$ cat config.mk
export PLATFORM = asap7
export DESIGN_NAME = unary_frame_gen
export DESIGN_NICKNAME = d
export VERILOG_FILES = /design/src/rtl/unary_frame_gen.sv
export SDC_FILE = /design/constraint.sdc
export NUM_CORES = 1
export LEC_CHECK = 0
export BUFFER_PORTS_ARGS = -buffer_cell BUFx2_ASAP7_75t_R
export CORE_MARGIN = 1
export CORE_UTILIZATION = 61
export CORNER = BC
export DETAILED_ROUTE_END_ITERATION = 8
export GPL_ROUTABILITY_DRIVEN = 1
export PLACE_DENSITY = 0.88
export SLEW_MARGIN = 20
export SYNTH_ARGS = -nofsm -noshare
export SYNTH_HDL_FRONTEND = slang
export SYNTH_SLANG_ARGS = --single-unit
$ cat constraint.sdc
# times in ps, capacitances in fF
create_clock -name clk -period 470 [get_ports clk]
set_clock_uncertainty 15 [all_clocks]
set_input_delay 47 -clock clk [delete_from_list [all_inputs] [get_ports clk]]
set_output_delay 47 -clock clk [all_outputs]
set_load 10 [all_outputs]
$ cat src/rtl/unary_frame_gen.sv
// Thermometer frame generator: latches a count N, publishes an N-ones frame in
// parallel and streams it bit by bit over a valid/ready link.
module unary_frame_gen #(
  parameter int unsigned FRAME_LEN = 255,
  parameter int unsigned CNT_W     = 8
) (
  input  logic                 clk,
  input  logic                 rst,
  input  logic                 cnt_valid,
  output logic                 cnt_ready,
  input  logic [CNT_W-1:0]     cnt,
  output logic [FRAME_LEN-1:0] thermo,
  output logic                 bit_valid,
  input  logic                 bit_ready,
  output logic                 bit_out,
  output logic                 bit_last,
  output logic [CNT_W-1:0]     ones_sent,
  output logic                 done
);

  typedef enum logic {IDLE, SEND} state_t;

  state_t               state_q, state_d;
  logic [CNT_W-1:0]     n_q, n_d;
  logic [CNT_W-1:0]     ones_q, ones_d;
  logic [7:0]           idx_q, idx_d;
  logic [FRAME_LEN-1:0] thermo_q, thermo_d;
  logic                 done_q, done_d;

  logic in_send, cur_bit, at_last, accept, fire;

  assign in_send = (state_q == SEND);
  assign cur_bit = (32'(idx_q) < 32'(n_q));
  assign at_last = (idx_q == 8'(FRAME_LEN - 1));

  // Serial outputs come only from registered state, never from bit_ready.
  assign cnt_ready = !in_send && !rst;
  assign bit_valid = in_send;
  assign bit_out   = in_send && cur_bit;
  assign bit_last  = in_send && at_last;
  assign thermo    = thermo_q;
  assign ones_sent = ones_q;
  assign done      = done_q;

  assign accept = cnt_valid && cnt_ready;
  assign fire   = in_send && bit_ready;

  always_comb begin
    state_d  = state_q;
    n_d      = n_q;
    ones_d   = ones_q;
    idx_d    = idx_q;
    thermo_d = thermo_q;
    done_d   = 1'b0;
    unique case (state_q)
      IDLE: begin
        if (accept) begin
          n_d = (32'(cnt) > FRAME_LEN) ? CNT_W'(FRAME_LEN) : cnt;
          for (int unsigned i = 0; i < FRAME_LEN; i++) begin
            thermo_d[i] = (i < 32'(n_d));
          end
          idx_d   = '0;
          ones_d  = '0;
          state_d = SEND;
        end
      end
      SEND: begin
        if (fire) begin
          if (cur_bit) begin
            ones_d = ones_q + CNT_W'(1);
          end
          if (at_last) begin
            state_d = IDLE;
            done_d  = 1'b1;
          end else begin
            idx_d = idx_q + 8'd1;
          end
        end
      end
      default: state_d = IDLE;
    endcase
  end

  always_ff @(posedge clk) begin
    if (rst) begin
      state_q  <= IDLE;
      n_q      <= '0;
      ones_q   <= '0;
      idx_q    <= '0;
      thermo_q <= '0;
      done_q   <= 1'b0;
    end else begin
      state_q  <= state_d;
      n_q      <= n_d;
      ones_q   <= ones_d;
      idx_q    <= idx_d;
      thermo_q <= thermo_d;
      done_q   <= done_d;
    end
  end

endmodule

$ cat asap7_excerpts/config.mk
# Excerpt of asap7/config.mk
# A value set with ?= is a default, which the design's own settings replace.
export DONT_USE_CELLS          = *x1p*_ASAP7* *xp*_ASAP7*
export DONT_USE_CELLS          += SDF* ICG*
export PLACE_DENSITY ?= 0.60
export MIN_ROUTING_LAYER       ?= M2
export MIN_CLK_ROUTING_LAYER   ?= M4
export MAX_ROUTING_LAYER       ?= M7
$ cat asap7_excerpts/tech.lef
# Excerpt of asap7/lef/asap7_tech_1x_201209.lef
LAYER M1
  TYPE ROUTING ;
  DIRECTION VERTICAL ;
  PITCH 0.036 ;
  WIDTH 0.018 ;
END M1
LAYER M2
  TYPE ROUTING ;
  DIRECTION HORIZONTAL ;
  WIDTH 0.018 ;
  PITCH 0.045 0.036 ;
END M2
LAYER M3
  TYPE ROUTING ;
  DIRECTION VERTICAL ;
  PITCH 0.036 ;
  WIDTH 0.018 ;
END M3
LAYER M4
  TYPE ROUTING ;
  DIRECTION HORIZONTAL ;
  PITCH 0.048 ;
  WIDTH 0.024 ;
END M4
LAYER M5
  TYPE ROUTING ;
  DIRECTION VERTICAL ;
  PITCH 0.048 ;
  WIDTH 0.024 ;
END M5
LAYER M6
  TYPE ROUTING ;
  DIRECTION HORIZONTAL ;
  PITCH 0.064 ;
  WIDTH 0.032 ;
END M6
LAYER M7
  TYPE ROUTING ;
  DIRECTION VERTICAL ;
  PITCH 0.064 ;
  WIDTH 0.032 ;
  TYPE ROUTING ;
  DIRECTION VERTICAL ;
END M7
# Excerpt of asap7/lef/asap7sc7p5t_28_R_1x_220121a.lef
SITE asap7sc7p5t
  CLASS CORE ;
  SIZE 0.054 BY 0.270 ;
END asap7sc7p5t
$ cat asap7_excerpts/setRC.tcl
# Excerpt of asap7/setRC.tcl
# Resistance in kohm and capacitance in fF, per um of wire. Final timing uses extracted values instead.
set_layer_rc -layer M2 -resistance 4.62311E-02 -capacitance 1.84542E-01
set_layer_rc -layer M3 -resistance 3.63251E-02 -capacitance 1.53955E-01
set_layer_rc -layer M4 -resistance 2.03083E-02 -capacitance 1.89434E-01
set_layer_rc -layer M5 -resistance 1.93005E-02 -capacitance 1.71593E-01
set_layer_rc -layer M6 -resistance 1.18619E-02 -capacitance 1.76146E-01
set_layer_rc -layer M7 -resistance 1.25311E-02 -capacitance 1.47030E-01
set_wire_rc -signal -resistance 3.23151E-02 -capacitance 1.73323E-01
set_wire_rc -clock -resistance 5.13971E-02 -capacitance 1.44549E-01
$ cat asap7_excerpts/cells.lib
/* Excerpt of the cell library that the flow read, with its values unchanged. Cells: for some kinds
   of gate, the type with the most total area after synthesis of the first run. It also covers part
   of the worst setup path after layout of the first run. Some of that path's arcs have their delay
   table, with only the index points near the path's slews and loads. Of an arc's conditions, only
   those that set its delay on the path are kept. The other tables are samples, cut to their first
   index points. Units and nominal conditions, the same in each file, are given once. Other cells,
   attributes and tables are omitted. */
/* asap7/lib/NLDM/asap7sc7p5t_AO_RVT_FF_nldm_211120.lib.gz */
library (asap7sc7p5t_AO_RVT_FF_nldm_211120) {
  delay_model : table_lookup;
  capacitive_load_unit (1,ff);
  leakage_power_unit : "1pW";
  time_unit : "1ps";
  voltage_unit : "1V";
  nom_temperature : 0;
  nom_voltage : 0.77;
  operating_conditions (PVT_0P77V_0C) {
    process : 1;
    temperature : 0;
    voltage : 0.77;
  }
  lu_table_template (delay_template_7x7_x1) {
    variable_1 : input_net_transition;
    variable_2 : total_output_net_capacitance;
  }
  cell (AO21x1_ASAP7_75t_R) {
    area : 0.08748;
    pin (Y) {
      direction : output;
      function : "(A1 * A2) + (B)";
      timing () {
        related_pin : "B";
        timing_sense : positive_unate;
        timing_type : combinational;
        when : "(!A1 * A2)";
        cell_rise (delay_template_7x7_x1) {
          index_1 ("20, 40");
          index_2 ("11.52, 23.04");
          values ( \
            "42.8609, 73.0289", \
            "45.7958, 75.9679" \
          );
        }
      }
    }
    pin (A1) {
      direction : input;
      capacitance : 0.620008;
    }
    pin (A2) {
      direction : input;
      capacitance : 0.634173;
    }
    pin (B) {
      direction : input;
      capacitance : 0.634463;
    }
  }
}
/* asap7/lib/NLDM/asap7sc7p5t_INVBUF_RVT_FF_nldm_220122.lib.gz */
library (asap7sc7p5t_INVBUF_RVT_FF_nldm_211120) {
  power_lut_template (power_template_7x7_x1) {
    variable_1 : input_transition_time;
    variable_2 : total_output_net_capacitance;
  }
  cell (INVx1_ASAP7_75t_R) {
    area : 0.04374;
    leakage_power () {
      value : 32.6162;
    }
    pin (Y) {
      direction : output;
      function : "!A";
      internal_power () {
        related_pin : "A";
        rise_power (power_template_7x7_x1) {
          index_1 ("5, 10, 20");
          index_2 ("0.72, 1.44");
          values ( \
            "0.156114, 0.160783", \
            "0.150311, 0.153121", \
            "0.152338, 0.153436" \
          );
        }
      }
    }
    pin (A) {
      direction : input;
      capacitance : 0.683716;
    }
  }
}
/* asap7/lib/NLDM/asap7sc7p5t_OA_RVT_FF_nldm_211120.lib.gz */
library (asap7sc7p5t_OA_RVT_FF_nldm_211120) {
  cell (OA21x2_ASAP7_75t_R) {
    area : 0.10206;
    leakage_power () {
      value : 118.393;
    }
    pin (Y) {
      direction : output;
      function : "(A1 * B) + (A2 * B)";
    }
    pin (A1) {
      direction : input;
      capacitance : 0.618357;
    }
    pin (A2) {
      direction : input;
      capacitance : 0.64849;
    }
    pin (B) {
      direction : input;
      capacitance : 0.636321;
    }
  }
}
/* asap7/lib/NLDM/asap7sc7p5t_SIMPLE_RVT_FF_nldm_211120.lib.gz */
library (asap7sc7p5t_SIMPLE_RVT_FF_nldm_250407) {
  lu_table_template (delay_template_7x7) {
    variable_1 : input_net_transition;
    variable_2 : total_output_net_capacitance;
  }
  cell (AND3x1_ASAP7_75t_R) {
    area : 0.08748;
    pin (Y) {
      direction : output;
      function : "(A * B * C)";
      timing () {
        related_pin : "B";
        timing_sense : positive_unate;
        timing_type : combinational;
        cell_rise (delay_template_7x7) {
          index_1 ("80, 160");
          index_2 ("0.72, 1.44");
          values ( \
            "26.2325, 28.9676", \
            "31.7725, 34.6854" \
          );
        }
      }
    }
    pin (A) {
      direction : input;
      capacitance : 0.653322;
    }
    pin (B) {
      direction : input;
      capacitance : 0.612447;
    }
    pin (C) {
      direction : input;
      capacitance : 0.645417;
    }
  }
  cell (NAND3x1_ASAP7_75t_R) {
    area : 0.16038;
    pin (Y) {
      direction : output;
      function : "(!A) + (!B) + (!C)";
      timing () {
        related_pin : "C";
        timing_sense : negative_unate;
        timing_type : combinational;
        cell_rise (delay_template_7x7) {
          index_1 ("5, 10, 20");
          index_2 ("0.72, 1.44, 2.88, 5.76");
          values ( \
            "10.8829, 12.9302, 16.903, 24.6576", \
            "12.5021, 14.5585, 18.5541, 26.3416", \
            "15.8824, 17.9823, 21.9882, 29.7872" \
          );
        }
      }
    }
    pin (A) {
      direction : input;
      capacitance : 1.42068;
    }
    pin (B) {
      direction : input;
      capacitance : 1.38196;
    }
    pin (C) {
      direction : input;
      capacitance : 1.33341;
    }
  }
}
/* asap7/lib/NLDM/asap7sc7p5t_SEQ_RVT_FF_nldm_220123.lib */
library (asap7sc7p5t_SEQ_RVT_FF_nldm_220123) {
  lu_table_template (delay_template_7x7) {
    variable_1 : input_net_transition;
    variable_2 : total_output_net_capacitance;
  }
  power_lut_template (passive_power_template_7x1) {
    variable_1 : input_transition_time;
  }
  cell (DFFHQNx1_ASAP7_75t_R) {
    area : 0.2916;
    leakage_power () {
      value : 150.698;
    }
    pin (QN) {
      direction : output;
      function : "IQN";
      timing () {
        related_pin : "CLK";
        timing_sense : non_unate;
        timing_type : rising_edge;
        cell_rise (delay_template_7x7) {
          index_1 ("10, 20");
          index_2 ("2.88, 5.76, 11.52");
          values ( \
            "44.0722, 53.2093, 69.1807", \
            "46.6707, 55.7888, 71.7458" \
          );
        }
      }
    }
    pin (CLK) {
      direction : input;
      capacitance : 0.52201;
      internal_power () {
        when : "(!D * !QN)";
        fall_power (passive_power_template_7x1) {
          index_1 ("5, 10, 20");
          values ( \
            "0.729938, 0.724046, 0.718802" \
          );
        }
      }
    }
    pin (D) {
      direction : input;
      capacitance : 0.62135;
    }
    ff (IQN,IQNN) {
      clocked_on : "CLK";
      next_state : "!D";
    }
  }
}
Word-level counts from Yosys, hierarchy flattened
Cells that the tools add are included.
W data, S select, Z words.
{"block": "classes", "addsub": 2, "n_lt_le_gt_ge": 256, "n_eq_ne": 5, "muxes": 12, "bitwise_logic": 2, "reduce_logical": 11}
{"op": "$lt A8 B8 Y1 const A", "count": 127}
{"op": "$lt A7 B8 Y1 const A", "count": 64}
{"op": "$lt A6 B8 Y1 const A", "count": 32}
{"op": "$lt A5 B8 Y1 const A", "count": 16}
{"op": "$lt A4 B8 Y1 const A", "count": 8}
{"op": "$mux W8", "count": 5}
{"op": "$lt A3 B8 Y1 const A", "count": 4}
{"op": "$pmux W8 S2", "count": 2}
{"op": "$add A8 B1 Y8 const B", "count": 2}
{"op": "$lt A1 B8 Y1 const A", "count": 2}
{"op": "$lt A2 B8 Y1 const A", "count": 2}
{"op": "$eq A8 B8 Y1 const B", "count": 1}
{"op": "$lt A8 B8 Y1", "count": 1}
{"op": "$reduce_and A3 Y1", "count": 2}
{"op": "$logic_and A1 B1 Y1", "count": 5}
{"op": "$mux W1", "count": 4}
{"op": "$ne A2 B1 Y1 const B", "count": 2}
{"op": "$ne A2 B2 Y1 const B", "count": 2}
{"op": "$reduce_or A3 Y1", "count": 1}
{"op": "$logic_not A1 Y1", "count": 2}
{"op": "$not A1 Y1", "count": 2}
{"op": "$pmux W1 S2", "count": 1}
{"op": "$reduce_and A2 Y1", "count": 1}
{"block": "word_totals", "regBits": 281, "inputBits": 12, "output_inout_bits": 268, "word_cells": 294}

Depth between registers and ports, before layout
Gate-level depths: netlist of the first run.
{"block": "depth", "word_depth": 5, "depth_mapped": 9}

Least setup slack after synthesis of the first run
No wires, ideal clock.
{"block": "synth_timing", "path_type": "register to output", "from": "register n_q[6]", "to": "output bit_out", "arrival_ps": 191.0, "required_ps": 408.0, "slack_ps": 217.0, "path_stages_with_launch": 7, "n_path_buf": 1, "cell_sequence": "DFFHQNx1 -> XNOR2x2 -> AND2x2 -> NAND3x1 -> AO21x1 -> BUFx3 -> AND3x1"}
{"block": "synth_between", "elab_chain_len": 2}
{"item": "from (decl)", "line_no": "24", "rtl": "logic [CNT_W-1:0] n_q, n_d;"}
{"item": "from (signal assigned)", "line_no": "94", "rtl": "n_q <= n_d;"}
{"item": "$lt A8 B8 Y1", "line_no": "33", "rtl": "assign cur_bit = (32'(idx_q) < 32'(n_q));"}
{"item": "$logic_and A1 B1 Y1", "line_no": "39", "rtl": "assign bit_out = in_send && cur_bit;"}
{"item": "to (decl)", "line_no": "15", "rtl": "output logic bit_out,"}
Every way passes these cells.

Use of the excerpt's cells after synthesis of the first run
{"cell": "DFFHQNx1", "count": 280, "total_area_um2": 81.648}
{"cell": "INVx1", "count": 312, "total_area_um2": 13.647}
{"cell": "OA21x2", "count": 122, "total_area_um2": 12.451}
{"cell": "AO21x1", "count": 140, "total_area_um2": 12.247}
{"cell": "AND3x1", "count": 29, "total_area_um2": 2.537}
{"cell": "NAND3x1", "count": 1, "total_area_um2": 0.160}
{"cell": "other types (37)", "count": 639, "total_area_um2": 64.371}
{"cell": "total", "count": 1523, "total_area_um2": 187.061}

Cell delays on the worst setup path of the routed design of the first run
With extracted wires. A load is pins plus wire; the timer also models wire resistance, so a delay can differ from the table's value at that load.
{"block": "layout_path_start", "path_type": "register to output", "launch_clock_arrival_ps": 75.6}
{"cell": "DFFHQNx1", "pins": "CLK -> QN", "edges": "rise -> rise", "input_wire_delay_ps": 0.0, "input_slew_ps": 12.0, "output_load_fF": 5.99, "cell_delay_ps": 53.9, "t_out_ps": 129.6}
{"cell": "XNOR2x2", "pins": "B -> Y", "edges": "rise -> fall", "input_wire_delay_ps": 0.8, "input_slew_ps": 44.5, "output_load_fF": 0.76, "cell_delay_ps": 29.5, "t_out_ps": 159.9}
{"cell": "AND2x2", "pins": "B -> Y", "edges": "fall -> fall", "input_wire_delay_ps": 0.1, "input_slew_ps": 7.3, "output_load_fF": 2.63, "cell_delay_ps": 16.5, "t_out_ps": 176.5}
{"cell": "NAND3x1", "pins": "C -> Y", "edges": "fall -> rise", "input_wire_delay_ps": 0.1, "input_slew_ps": 10.3, "output_load_fF": 2.01, "cell_delay_ps": 16.2, "t_out_ps": 192.8}
{"cell": "AO21x1", "pins": "B -> Y", "edges": "rise -> rise", "input_wire_delay_ps": 0.2, "input_slew_ps": 21.7, "output_load_fF": 12.23, "cell_delay_ps": 43.3, "t_out_ps": 236.2}
{"cell": "AND3x1", "pins": "B -> Y", "edges": "rise -> rise", "input_wire_delay_ps": 3.2, "input_slew_ps": 80.1, "output_load_fF": 0.67, "cell_delay_ps": 26.1, "t_out_ps": 265.5}
{"cell": "BUFx2", "pins": "A -> Y", "edges": "rise -> rise", "input_wire_delay_ps": 0.0, "input_slew_ps": 10.0, "output_load_fF": 10.16, "cell_delay_ps": 26.3, "t_out_ps": 291.8}
{"block": "layout_capture", "arrival_ps": 292.6, "required_ps": 408.0, "slack_ps": 115.4}

==> results of run 1 <==
==> cells in the final DEF (no fill, tap or decap), drive strengths merged, types with 17 or more instances in the layout <==
cell type,n
OR3,38
AO32,35
INV,317
AOI21,41
AO21,142
NOR2,123
DFFHQN,280
OAI21,20
NAND2,44
AND2,53
AND3,30
BUF,353
OA211,35
OAI22,17
AO221,26
OR2,17
OA21,122
==> sequential cells by signal, summed over array words and instances (netlist names) <==
register / count
done: 1
thermo: 255
idx_q: 8
ones_sent: 8
n_q: 7
bit_valid: 1
==> metal layers <==
| layer | track usage (%) | vias up | wire [um] |
|---|---|---|---|
| M7 | 0 | - | 0 |
| M2 | 34.80 | 7736 | 1619 |
| M5 | 3.797 | 2 | 225 |
| M1 | - | 5374 | - |
| M4 | 6.597 | 285 | 883 |
| M3 | 31.79 | 1645 | 2457 |
| M6 | 0 | 0 | 4 |
==> final cells by class <==
class / instances / area (um2) / share of cell area (%)
tap: 128 / 3.732 / 1.765
sequential: 280 / 81.65 / 38.62
inverter: 317 / 13.95 / 6.600
timing repair buffer: 304 / 22.99 / 10.88
clock buffer: 49 / 7.028 / 3.324
multi-input combinational: 805 / 82.07 / 38.82
==> stage by stage <==
stage	instance area [um2]	hold WS [ps]	setup WS, ps	utilization (%)	power (uW)
after detailed placement	202.7	20.61	133.2	67.26	1549
after global routing	211.4	0.2782	104.1	70.15	2244
final	211.4	2.734	115.4	70.15	2211
after global placement	202.7	20.21	138.4	67.26	1546
after floorplan	187.1	19.15	217.0	-	1460
after CTS	210.8	2.250	117.9	69.94	2199
==> tightest hold or removal path, stage by stage <==
cell and delay [ps]:
BUFx2 10, BUFx2 16, BUFx2 16, AO32x1 17
==> path summary, 6_finish.rpt <==
path              slack, ps           to  depth (start not counted)         from
setup / recovery        115      bit_out                          6  thermo[127]
hold reg to reg          21  thermo[175]                          1  thermo[175]
setup reg to reg        134   thermo[54]                          6    bit_valid
hold / removal            3  thermo[120]                          4    cnt_valid
==> power by group through the flow <==
stage                     combinational, uW  sequential, uW  clock (uW)
final                                   529            1000         678
after global routing                    540            1010         699
after CTS                               523            1000         672
after detailed placement                519            1030           0
after global placement                  516            1030           0
after floorplan                         436            1020           0
==> cells by family (layout without fill, tap and decap cells) <==
logic type,after synthesis,count (layout)
DFF,280,280
AOI/OAI and AO/OA,467,467
and+or+nand+nor,330,330
xor gates and xnor gates,7,7
adders and majority gates,1,1
buffers and inverters,438,670
==> synth_stat cells, types with 5 or more instances <==
library cell  number  area, um2
OR3x1             37      3.237
AND4x1            11      1.123
NOR2x1           121      10.59
OA21x2           122      12.45
DFFHQNx1         280      81.65
OR2x2             17      1.487
AO221x1           26      3.791
OA211x2           35      4.082
AO32x1            35      4.082
OAI22x1           17      2.479
AOI211x1           7      1.225
AOI22x1            9      1.312
NAND2x1           44      3.849
AND2x2            51      4.461
AND3x1            29      2.537
BUFx2            103      7.509
OAI21x1           20      2.333
INVx2              5     0.2916
AO21x1           140      12.25
INVx1            312      13.65
BUFx3             12      1.050
AOI21x1           41      4.782
OA22x2             5     0.7290
OR4x1              9     0.9185
==> results.cfg, run 1 <==
[floorplan]
floorplan.initialDensity_pct = 62.06
placement_rows = 64
ios = 280
floorplan_core_area_um2 = 301.4
die_boundary_height_um = 19.51
die_area_um2 = 380.7
die_w_um = 19.51

[logic_synthesis]
synth_cell_type_count = 43
dominantRegCellSynth = DFFHQNx1
synth_seq_area_share_pct = 43.65
ys.warnings.count = 1
dominant_combinational_cell_family_by_area_after_synthesis = compound AO/OA/AOI/OAI gates
syn_avg_cell_area_um2 = 0.1228
synthesis.nets = 1535
synthesized_area_um2 = 187.1
synth_xor_xnor_area_share_pct = 0.6002
synth_fa_ha_area_share_pct = 0.07015
syn-instance-count = 1523
ys_seq_elements = 280
async_flop_share_pct = 0
complex_gate_fraction_of_the_synthesized_area_pct = 27.29
post_synth_and_or_nand_nor_area_fraction_pct = 15.85

[pwr]
ir_worst_vdd_mv = 2.841
share_comb_of_total_power_pct = 23.9
switching_share_pct = 32.17
power_density_nw_per_um2 = 10460
power.internal_uw = 1500
power.share.sequential_pct = 45.4
share_clk_of_total_power_pct = 30.7
leakagePower_uw = 0.1297
switchingPower_uw = 711.3

[critical_path]
critical_path_buf_inv_count = 1
critical_path_required_ps = 408
crit_path_max_incr_delay_ps = 54
critical_path.slowest_cell = DFFHQNx1
arrival_ps = 293
crit_chain = XNOR2x2, AND2x2, NAND3x1, AO21x1, AND3x1, BUFx2
timing.critical_path.from_type = register
crit_type = reg2out
timing.critical_path.to_type = primary output
timing.critical_path.fanout_max = 12
critPathTopFamily = simple AND/OR/NAND/NOR gates

[global_route]
pin_count_of_the_biggest_net_entering_global_routing = 113
overall_global_routing_usage_pct = 15.78
grt_pass1_wl_mm = 7.639
grt.overflow.total = 0
grt_pass1_vias = 13480

[cts]
htree_num_levels = 1
cts_root_buf = BUFx4
cts_tree = built
holdBufCountCts = 14
clk_latency_ps = 76
tritoncts.num_buffers = 31
post-cts-setup-buffer-count = 0
cts_buffer_depth = 3
cts_repair_resize_count = 0
clock_sink_count = 280
cts.clk_slew.worst_paths_ps = 12

[timing]
rsz0062_at_grt = no
max_slew.worst_pin.slew_ps = 197.7
period_minus_slack_ps = 354.6
fin_tns_setup_ps = 0
setup_viol_count_final = 0
achievable-frequency_mhz = 2820
timing.max_slew.rel_slack_pct = 38.23
finalCritPeriodShare_pct = 75.44
total_count_of_hold_check_failures_in_the_final_report = 0
timing_max_transition_violations_final = 0

[drt]
detail_route.wl_per_cell_um = 2.756
ant_nets = 0
drc = 0
vias = 15040
routed_wl_mm = 5.190
dr.first_iter.drc_count = 491
detailedRoute.firstPassIterationCount = 4
route.detailed.vias_per_inst = 7.988

[hold_path]
worstHoldPathType = in2reg

[run_status]
status = finished, final reports clean

[finish]
design.final.nets = 1751
final_layout_size_suffix_gt1_share_pct = 34.87
fillerInstances = 1512
finish.cell_count_without_fillers = 1883
area.growth.synth_to_final_pct = 13.02
n_antenna_cell = 0

[place]
numPlacedInstances = 1818
detailedPlacementHpwl_mm = 3.564
finalWeightedCongestion = 0.5878
count_of_buffers_from_port_buffering = 279

[run]
max-cap-violations = 0
Note: power is estimated with default switching activity, not from simulation.
==> run 2: changes to the inputs <==
ABC_AREA = 1   (was not set)
CORE_UTILIZATION = 51   (was 61)
PLACE_DENSITY = 0.78   (was 0.88)
clock period = 300 ps   (was 470 ps; I/O delays follow)
==> run 2 against run 1 <==
Combinational power increased by 75%. Critical endpoint unchanged. Sequential power rose by 58%. Clock power rose by 77%. Design area is 4.6% higher. Sequential share of layout area shrank 1.7 points. Via count is 0.96% higher. Setup slack got worse by 100 ps. Register-to-register slack worse by 120 ps. Final cell count grew 8.1%. First-iteration DRC count is 23% lower. Die area rose by 20%.
==> results.cfg, run 2 <==
[timing]
finalCritPeriodShare_pct = 94.95
timing_max_transition_violations_final = 0
fin_tns_setup_ps = 0
period_minus_slack_ps = 284.9
timing.max_slew.rel_slack_pct = 49.08
total_count_of_hold_check_failures_in_the_final_report = 0
achievable-frequency_mhz = 3511
post_route_hold_slack_ps = 2.433
rsz0062_at_grt = no
finalWorstSetupSlack_ps = 15.14
max_slew.worst_pin.slew_ps = 162.9
setup_viol_count_final = 0

[cts]
clk_latency_ps = 71
tritoncts.num_buffers = 35
clock_sink_count = 280
post-cts-setup-buffer-count = 0
cts_root_buf = BUFx4
htree_num_levels = 2
cts.clk_slew.worst_paths_ps = 12
cts_buffer_depth = 3
cts_tree = built

[global_route]
grt_util_m4_pct = 5.808
grt_pass1_vias = 13610
pin_count_of_the_biggest_net_entering_global_routing = 159
grt_pass1_wl_mm = 7.766
gr-usage-m2_pct = 30.17
globalRoute.busiestLayer = M2
grt.overflow.total = 0
m3_usage_grt_pct = 27.84
overall_global_routing_usage_pct = 13.73

[logic_synthesis]
dominant_cell_type_by_area_after_synthesis = DFFHQNx1
ys_seq_elements = 280
async_flop_share_pct = 0
synth_seq_area_share_pct = 42.83
synth.most_common_cell = INVx1
syn_avg_cell_area_um2 = 0.1191
dominantRegCellSynth = DFFHQNx1
netlist_top_cells_count = INVx1, DFFHQNx1, AO21x1, OA21x2, NAND2x1
ys.warnings.count = 1
synth_top_area_share_pct = 42.83
synth.area.top_cells = DFFHQNx1, AO21x1, INVx1
synthesized_area_um2 = 190.6
synth_cell_type_count = 32
synthesis.nets = 1612
syn-instance-count = 1600

[pwr]
ir_worst_vdd_mv = 4.447
switchingPower_uw = 1189
power.share.sequential_pct = 42.6
share_clk_of_total_power_pct = 32.5
report.power.total_uw = 3704
switching_share_pct = 32.10
leakagePower_uw = 0.1422
share_comb_of_total_power_pct = 25.0
power.internal_uw = 2515
power_density_nw_per_um2 = 16750

[floorplan]
placement_rows = 71
ios = 280
floorplan.initialDensity_pct = 51.58
die_boundary_height_um = 21.33
die_w_um = 21.33
die_area_um2 = 455.1
floorplan_core_area_um2 = 369.6

[finish]
largest_register_ffs = 255
final_layout_size_suffix_gt1_share_pct = 36.11
area.growth.synth_to_final_pct = 15.96
design.final.nets = 1884
final_common_cell = INVx1
most_frequent_cells_in_the_layout = INVx1, BUFx2, DFFHQNx1
fin_util_pct = 59.82
n_antenna_cell = 0

[drt]
ant_nets = 0
route.detailed.vias_per_inst = 7.459
m2Wirelength_mm = 1.788
routed_wl_mm = 5.340
dr.first_iter.drc_count = 379
detailedRoute.firstPassIterationCount = 4
detail_route.wl_per_cell_um = 2.623
drc = 0
m4_length_um = 818
vias = 15190
routed-wl-m3_mm = 2.538

[critical_path]
timing.critical_path.to_type = primary output
timing.critical_path.from_type = register
arrival_ps = 240
crit_chain = XOR2x2, NOR2x1, AOI21x1, OAI21x1, NOR2x1, BUFx2
critical-path-top-cell-by-count = NOR2x1
regToRegStartpoint = bit_valid
timing.critical_path.fanout_max = 8
crit_type = reg2out
critical_path_required_ps = 255
worst-r2r-setup-slack_ps = 16
critical_path.slowest_cell = DFFHQNx1
regToRegEndpoint = thermo[38]
worst_r2r_path_depth = 7
worst_setup_path_startpoint = idx_q[3]
crit_path_max_incr_delay_ps = 63

[place]
finalWeightedCongestion = 0.5955
count_of_buffers_from_port_buffering = 279
place_worst_setup_slack_ps = 31.71
detailedPlacementHpwl_mm = 3.763

[hold_path]
worst_hold_path.endpoint = thermo[182]
worstHoldPathType = in2reg
min_from = rst
number_of_stages_on_the_worst_hold_path = 5

[run_status]
status = finished, final reports clean

[run]
max-cap-violations = 0
==> run 2: cell count changes after synthesis, sizes merged, moves of 15 or more <==
cell,before,now
NAND2,44,119
AND2,53,111
AO21,142,187
OR3,38,0
AOI21,41,77
OA211,35,7
INV,317,343
NOR2,123,99
OR2,17,1
OAI22,17,2
==> run 2: kinds of logic after synthesis <==
| group | share of synthesized area [%] |
|---|---|
| compound gates | 26.94 |
| xor+xnor | 1.178 |
| buf+inv | 12.31 |
| flops | 42.83 |
| simple gates | 16.74 |
==> run 2: worst max path at each step <==
| stage | to | slack (ps) |
|---|---|---|
| 6_report | bit_out | 15 |
| 5_1_grt | bit_out | 4 |
| 4_1_cts | bit_out | 13 |
| 3_5_place_dp | thermo[111] | 32 |
| 3_3_place_gp | thermo[28] | 31 |
| 2_1_floorplan | thermo[128] | 51 |
==> run 2: layer usage <==
layer / up-vias / part of all wire, %
M7: - / 0
M4: 237 / 15
M2: 8027 / 33
M6: 0 / 0
M5: 2 / 3.7
M3: 1338 / 48
M1: 5583 / -
==> run 2: power groups by stage <==
| stage | combinational (uW) | sequential, uW | clock, uW |
|---|---|---|---|
| floorplan | 748 | 1610 | 0 |
| global placement | 904 | 1620 | 0 |
| detailed placement | 907 | 1620 | 0 |
| CTS | 920 | 1580 | 1210 |
| global route | 947 | 1580 | 1250 |
| finish | 924 | 1580 | 1200 |
==> run 2: layout make-up <==
cell class / instances / area, um2
sequential: 280 / 81.65
clock buffer: 57 / 8.296
timing repair buffer: 342 / 26.10
clock inverter: 2 / 0.1895
multi-input combinational: 870 / 85.51
fill: 1971 / 148.5
tap: 142 / 4.141
inverter: 343 / 15.18
==> run 2: what timing repair did <==
action	CTS	global route
hold buffers	35	0
hold endpoints to repair	57	0
resized for setup	0	0
==> run 2: worst max-delay path: cells and delay by family, from the launching register on <==
family	cells	cell delay [ps]
compound gates	2	23
xor+xnor	1	36
buf+inv	1	26
flops	1	63
simple gates	2	18
==> run 2: stage by stage <==
step	instance area [um2]	std cells
global route	221.1	2036
global placement	209.7	1941
detailed placement	209.7	1941
floorplan	190.6	1600
finish	221.1	2036
CTS	220.7	2035
==> run 3: changes to the inputs <==
CORE_UTILIZATION = 61   (was 51)
GPL_TIMING_DRIVEN = 0   (was not set)
PLACE_DENSITY = 0.95   (was 0.78)
clock period = 335 ps   (was 300 ps; I/O delays follow)
==> run 3 against run 2 <==
Register-to-register slack better by 60 ps. Sequential cell count did not move. Die area decreased by 15%. Sequential share of layout area fell by 0.40 points. Critical path depth up 1. Count of clock-buffer cells in the layout down 4. First-iteration DRC count is 27% higher. Sequential power fell by 11%. Power fell by 12%. Non-clock buffer count up 61. Final cell count grew 2.3%. Critical path type unchanged. Critical endpoint unchanged. Largest cell class unchanged.
==> results.cfg, run 3 (synthesis gave the netlist of run 2 again) <==
[global_route]
pin_count_of_the_biggest_net_entering_global_routing = 12
overall_global_routing_usage_pct = 17.56
grt_pass1_vias = 14680
grt.overflow.total = 0
grt_pass1_wl_mm = 8.336

[timing]
rsz0062_at_grt = no
period_minus_slack_ps = 289.8
timing.max_slew.rel_slack_pct = 69.35
timing_max_transition_violations_final = 0
achievable-frequency_mhz = 3450
max_slew.worst_pin.slew_ps = 98.07
post_route_hold_slack_ps = 2.916
total_count_of_hold_check_failures_in_the_final_report = 0
fin_tns_setup_ps = 0
setup_viol_count_final = 0
finalCritPeriodShare_pct = 86.52

[cts]
tritoncts.num_buffers = 34
cts_repair_resize_count = 0
clock_sink_count = 280
cts_buffer_depth = 3
clk_latency_ps = 70
cts_root_buf = BUFx4
cts.clk_slew.worst_paths_ps = 12
htree_num_levels = 2
cts_tree = built
post-cts-setup-buffer-count = 0

[finish]
largest_register_ffs = 255
area.growth.synth_to_final_pct = 17.24
design.final.nets = 1944
n_antenna_cell = 0
fillerInstances = 1296
finish.cell_count_without_fillers = 2082
final_layout_size_suffix_gt1_share_pct = 38.01
seq_area_um2 = 81.65
most_frequent_cells_in_the_layout = BUFx2, INVx1, DFFHQNx1
final_common_cell = BUFx2
multi_input_comb_area_um2 = 85.51

[pwr]
ir_worst_vdd_mv = 3.617
share_comb_of_total_power_pct = 26.2
power.share.sequential_pct = 43.5
power_density_nw_per_um2 = 14520
switchingPower_uw = 1074
leakagePower_uw = 0.1437
power.internal_uw = 2171
share_clk_of_total_power_pct = 30.3
switching_share_pct = 33.10

[critical_path]
crit_type = reg2out
worst_r2r_path_depth = 9
timing.critical_path.from_type = register
critical_path_required_ps = 287
arrival_ps = 241
timing.critical_path.to_type = primary output
timing.critical_path.fanout_max = 5

[floorplan]
placement_rows = 65
ios = 280
die_boundary_height_um = 19.68
floorplan.initialDensity_pct = 61.70
floorplan_core_area_um2 = 309.0
die_area_um2 = 387.2
die_w_um = 19.68

[drt]
detailedRoute.firstPassIterationCount = 4
routed_wl_mm = 5.784
detail_route.wl_per_cell_um = 2.778
vias = 16350
route.detailed.vias_per_inst = 7.855
ant_nets = 0
dr.first_iter.drc_count = 480
drc = 0

[place]
finalWeightedCongestion = 0.6213
numPlacedInstances = 2003
detailedPlacementHpwl_mm = 4.285
count_of_buffers_from_port_buffering = 273

[run_status]
status = finished, final reports clean

[hold_path]
number_of_stages_on_the_worst_hold_path = 4
worstHoldPathType = in2reg

[run]
max-cap-violations = 0
run 3: routing by layer:
metal | wire (um) | global-route usage, % | vias up | share of wire, %
M6 | 11 | 0 | 2 | 0.19
M4 | 1182 | 7.604 | 385 | 20
M7 | 0 | 0 | - | 0
M5 | 354 | 5.852 | 10 | 6.1
M1 | - | - | 5701 | -
M2 | 1525 | 35.98 | 8308 | 26
M3 | 2710 | 36.17 | 1948 | 47
run 3: stage by stage:
stage / setup WS, ps / area [um2] / util, % / power [uW]
detailed placement: 55.65 / 214.3 / 69.37 / 2280
CTS: 45.40 / 223.5 / 72.34 / 3224
global route: 34.89 / 223.5 / 72.34 / 3289
floorplan: 85.62 / 190.6 / - / 2115
finish: 45.17 / 223.5 / 72.34 / 3246
global placement: 56.62 / 214.3 / 69.37 / 2272
run 3: final timing paths:
kind                  to         from  slack (ps)
max              bit_out     idx_q[7]          45
min               n_q[2]       cnt[2]           3
max reg2reg  thermo[141]    bit_valid          76
min reg2reg  thermo[250]  thermo[250]          29
run 3: what timing repair did:
action | CTS | global route
endpoints found under the hold margin | 42 | 0
hold buffers | 23 | 0
endpoints found under the setup margin | 0 | 0
run 3: cell type report:
cell class	count	area share, %
multi-input cells	870	38.26
flip-flops and latches	280	36.53
clock buffers	53	3.242
clock inverters	3	0.1109
inverters	343	6.791
well taps	130	1.696
plain buffers	107	3.712
repair buffers	296	9.655
run 3: worst max-delay path: stages, from the launching register on:
cell and delay, ps:
DFFHQNx1 52, INVx1 24, NOR2x1 17, AOI21x1 11, AOI21x1 16, OAI21x1 15, NOR2x1 8, BUFx2 26
run 3: power by group through the flow:
stage	clock (uW)	combinational [uW]	sequential (uW)
final	984	851	1410
after CTS	971	842	1410
after detailed placement	0	831	1450
after global placement	0	825	1450
after floorplan	0	670	1440
after global routing	1010	866	1410
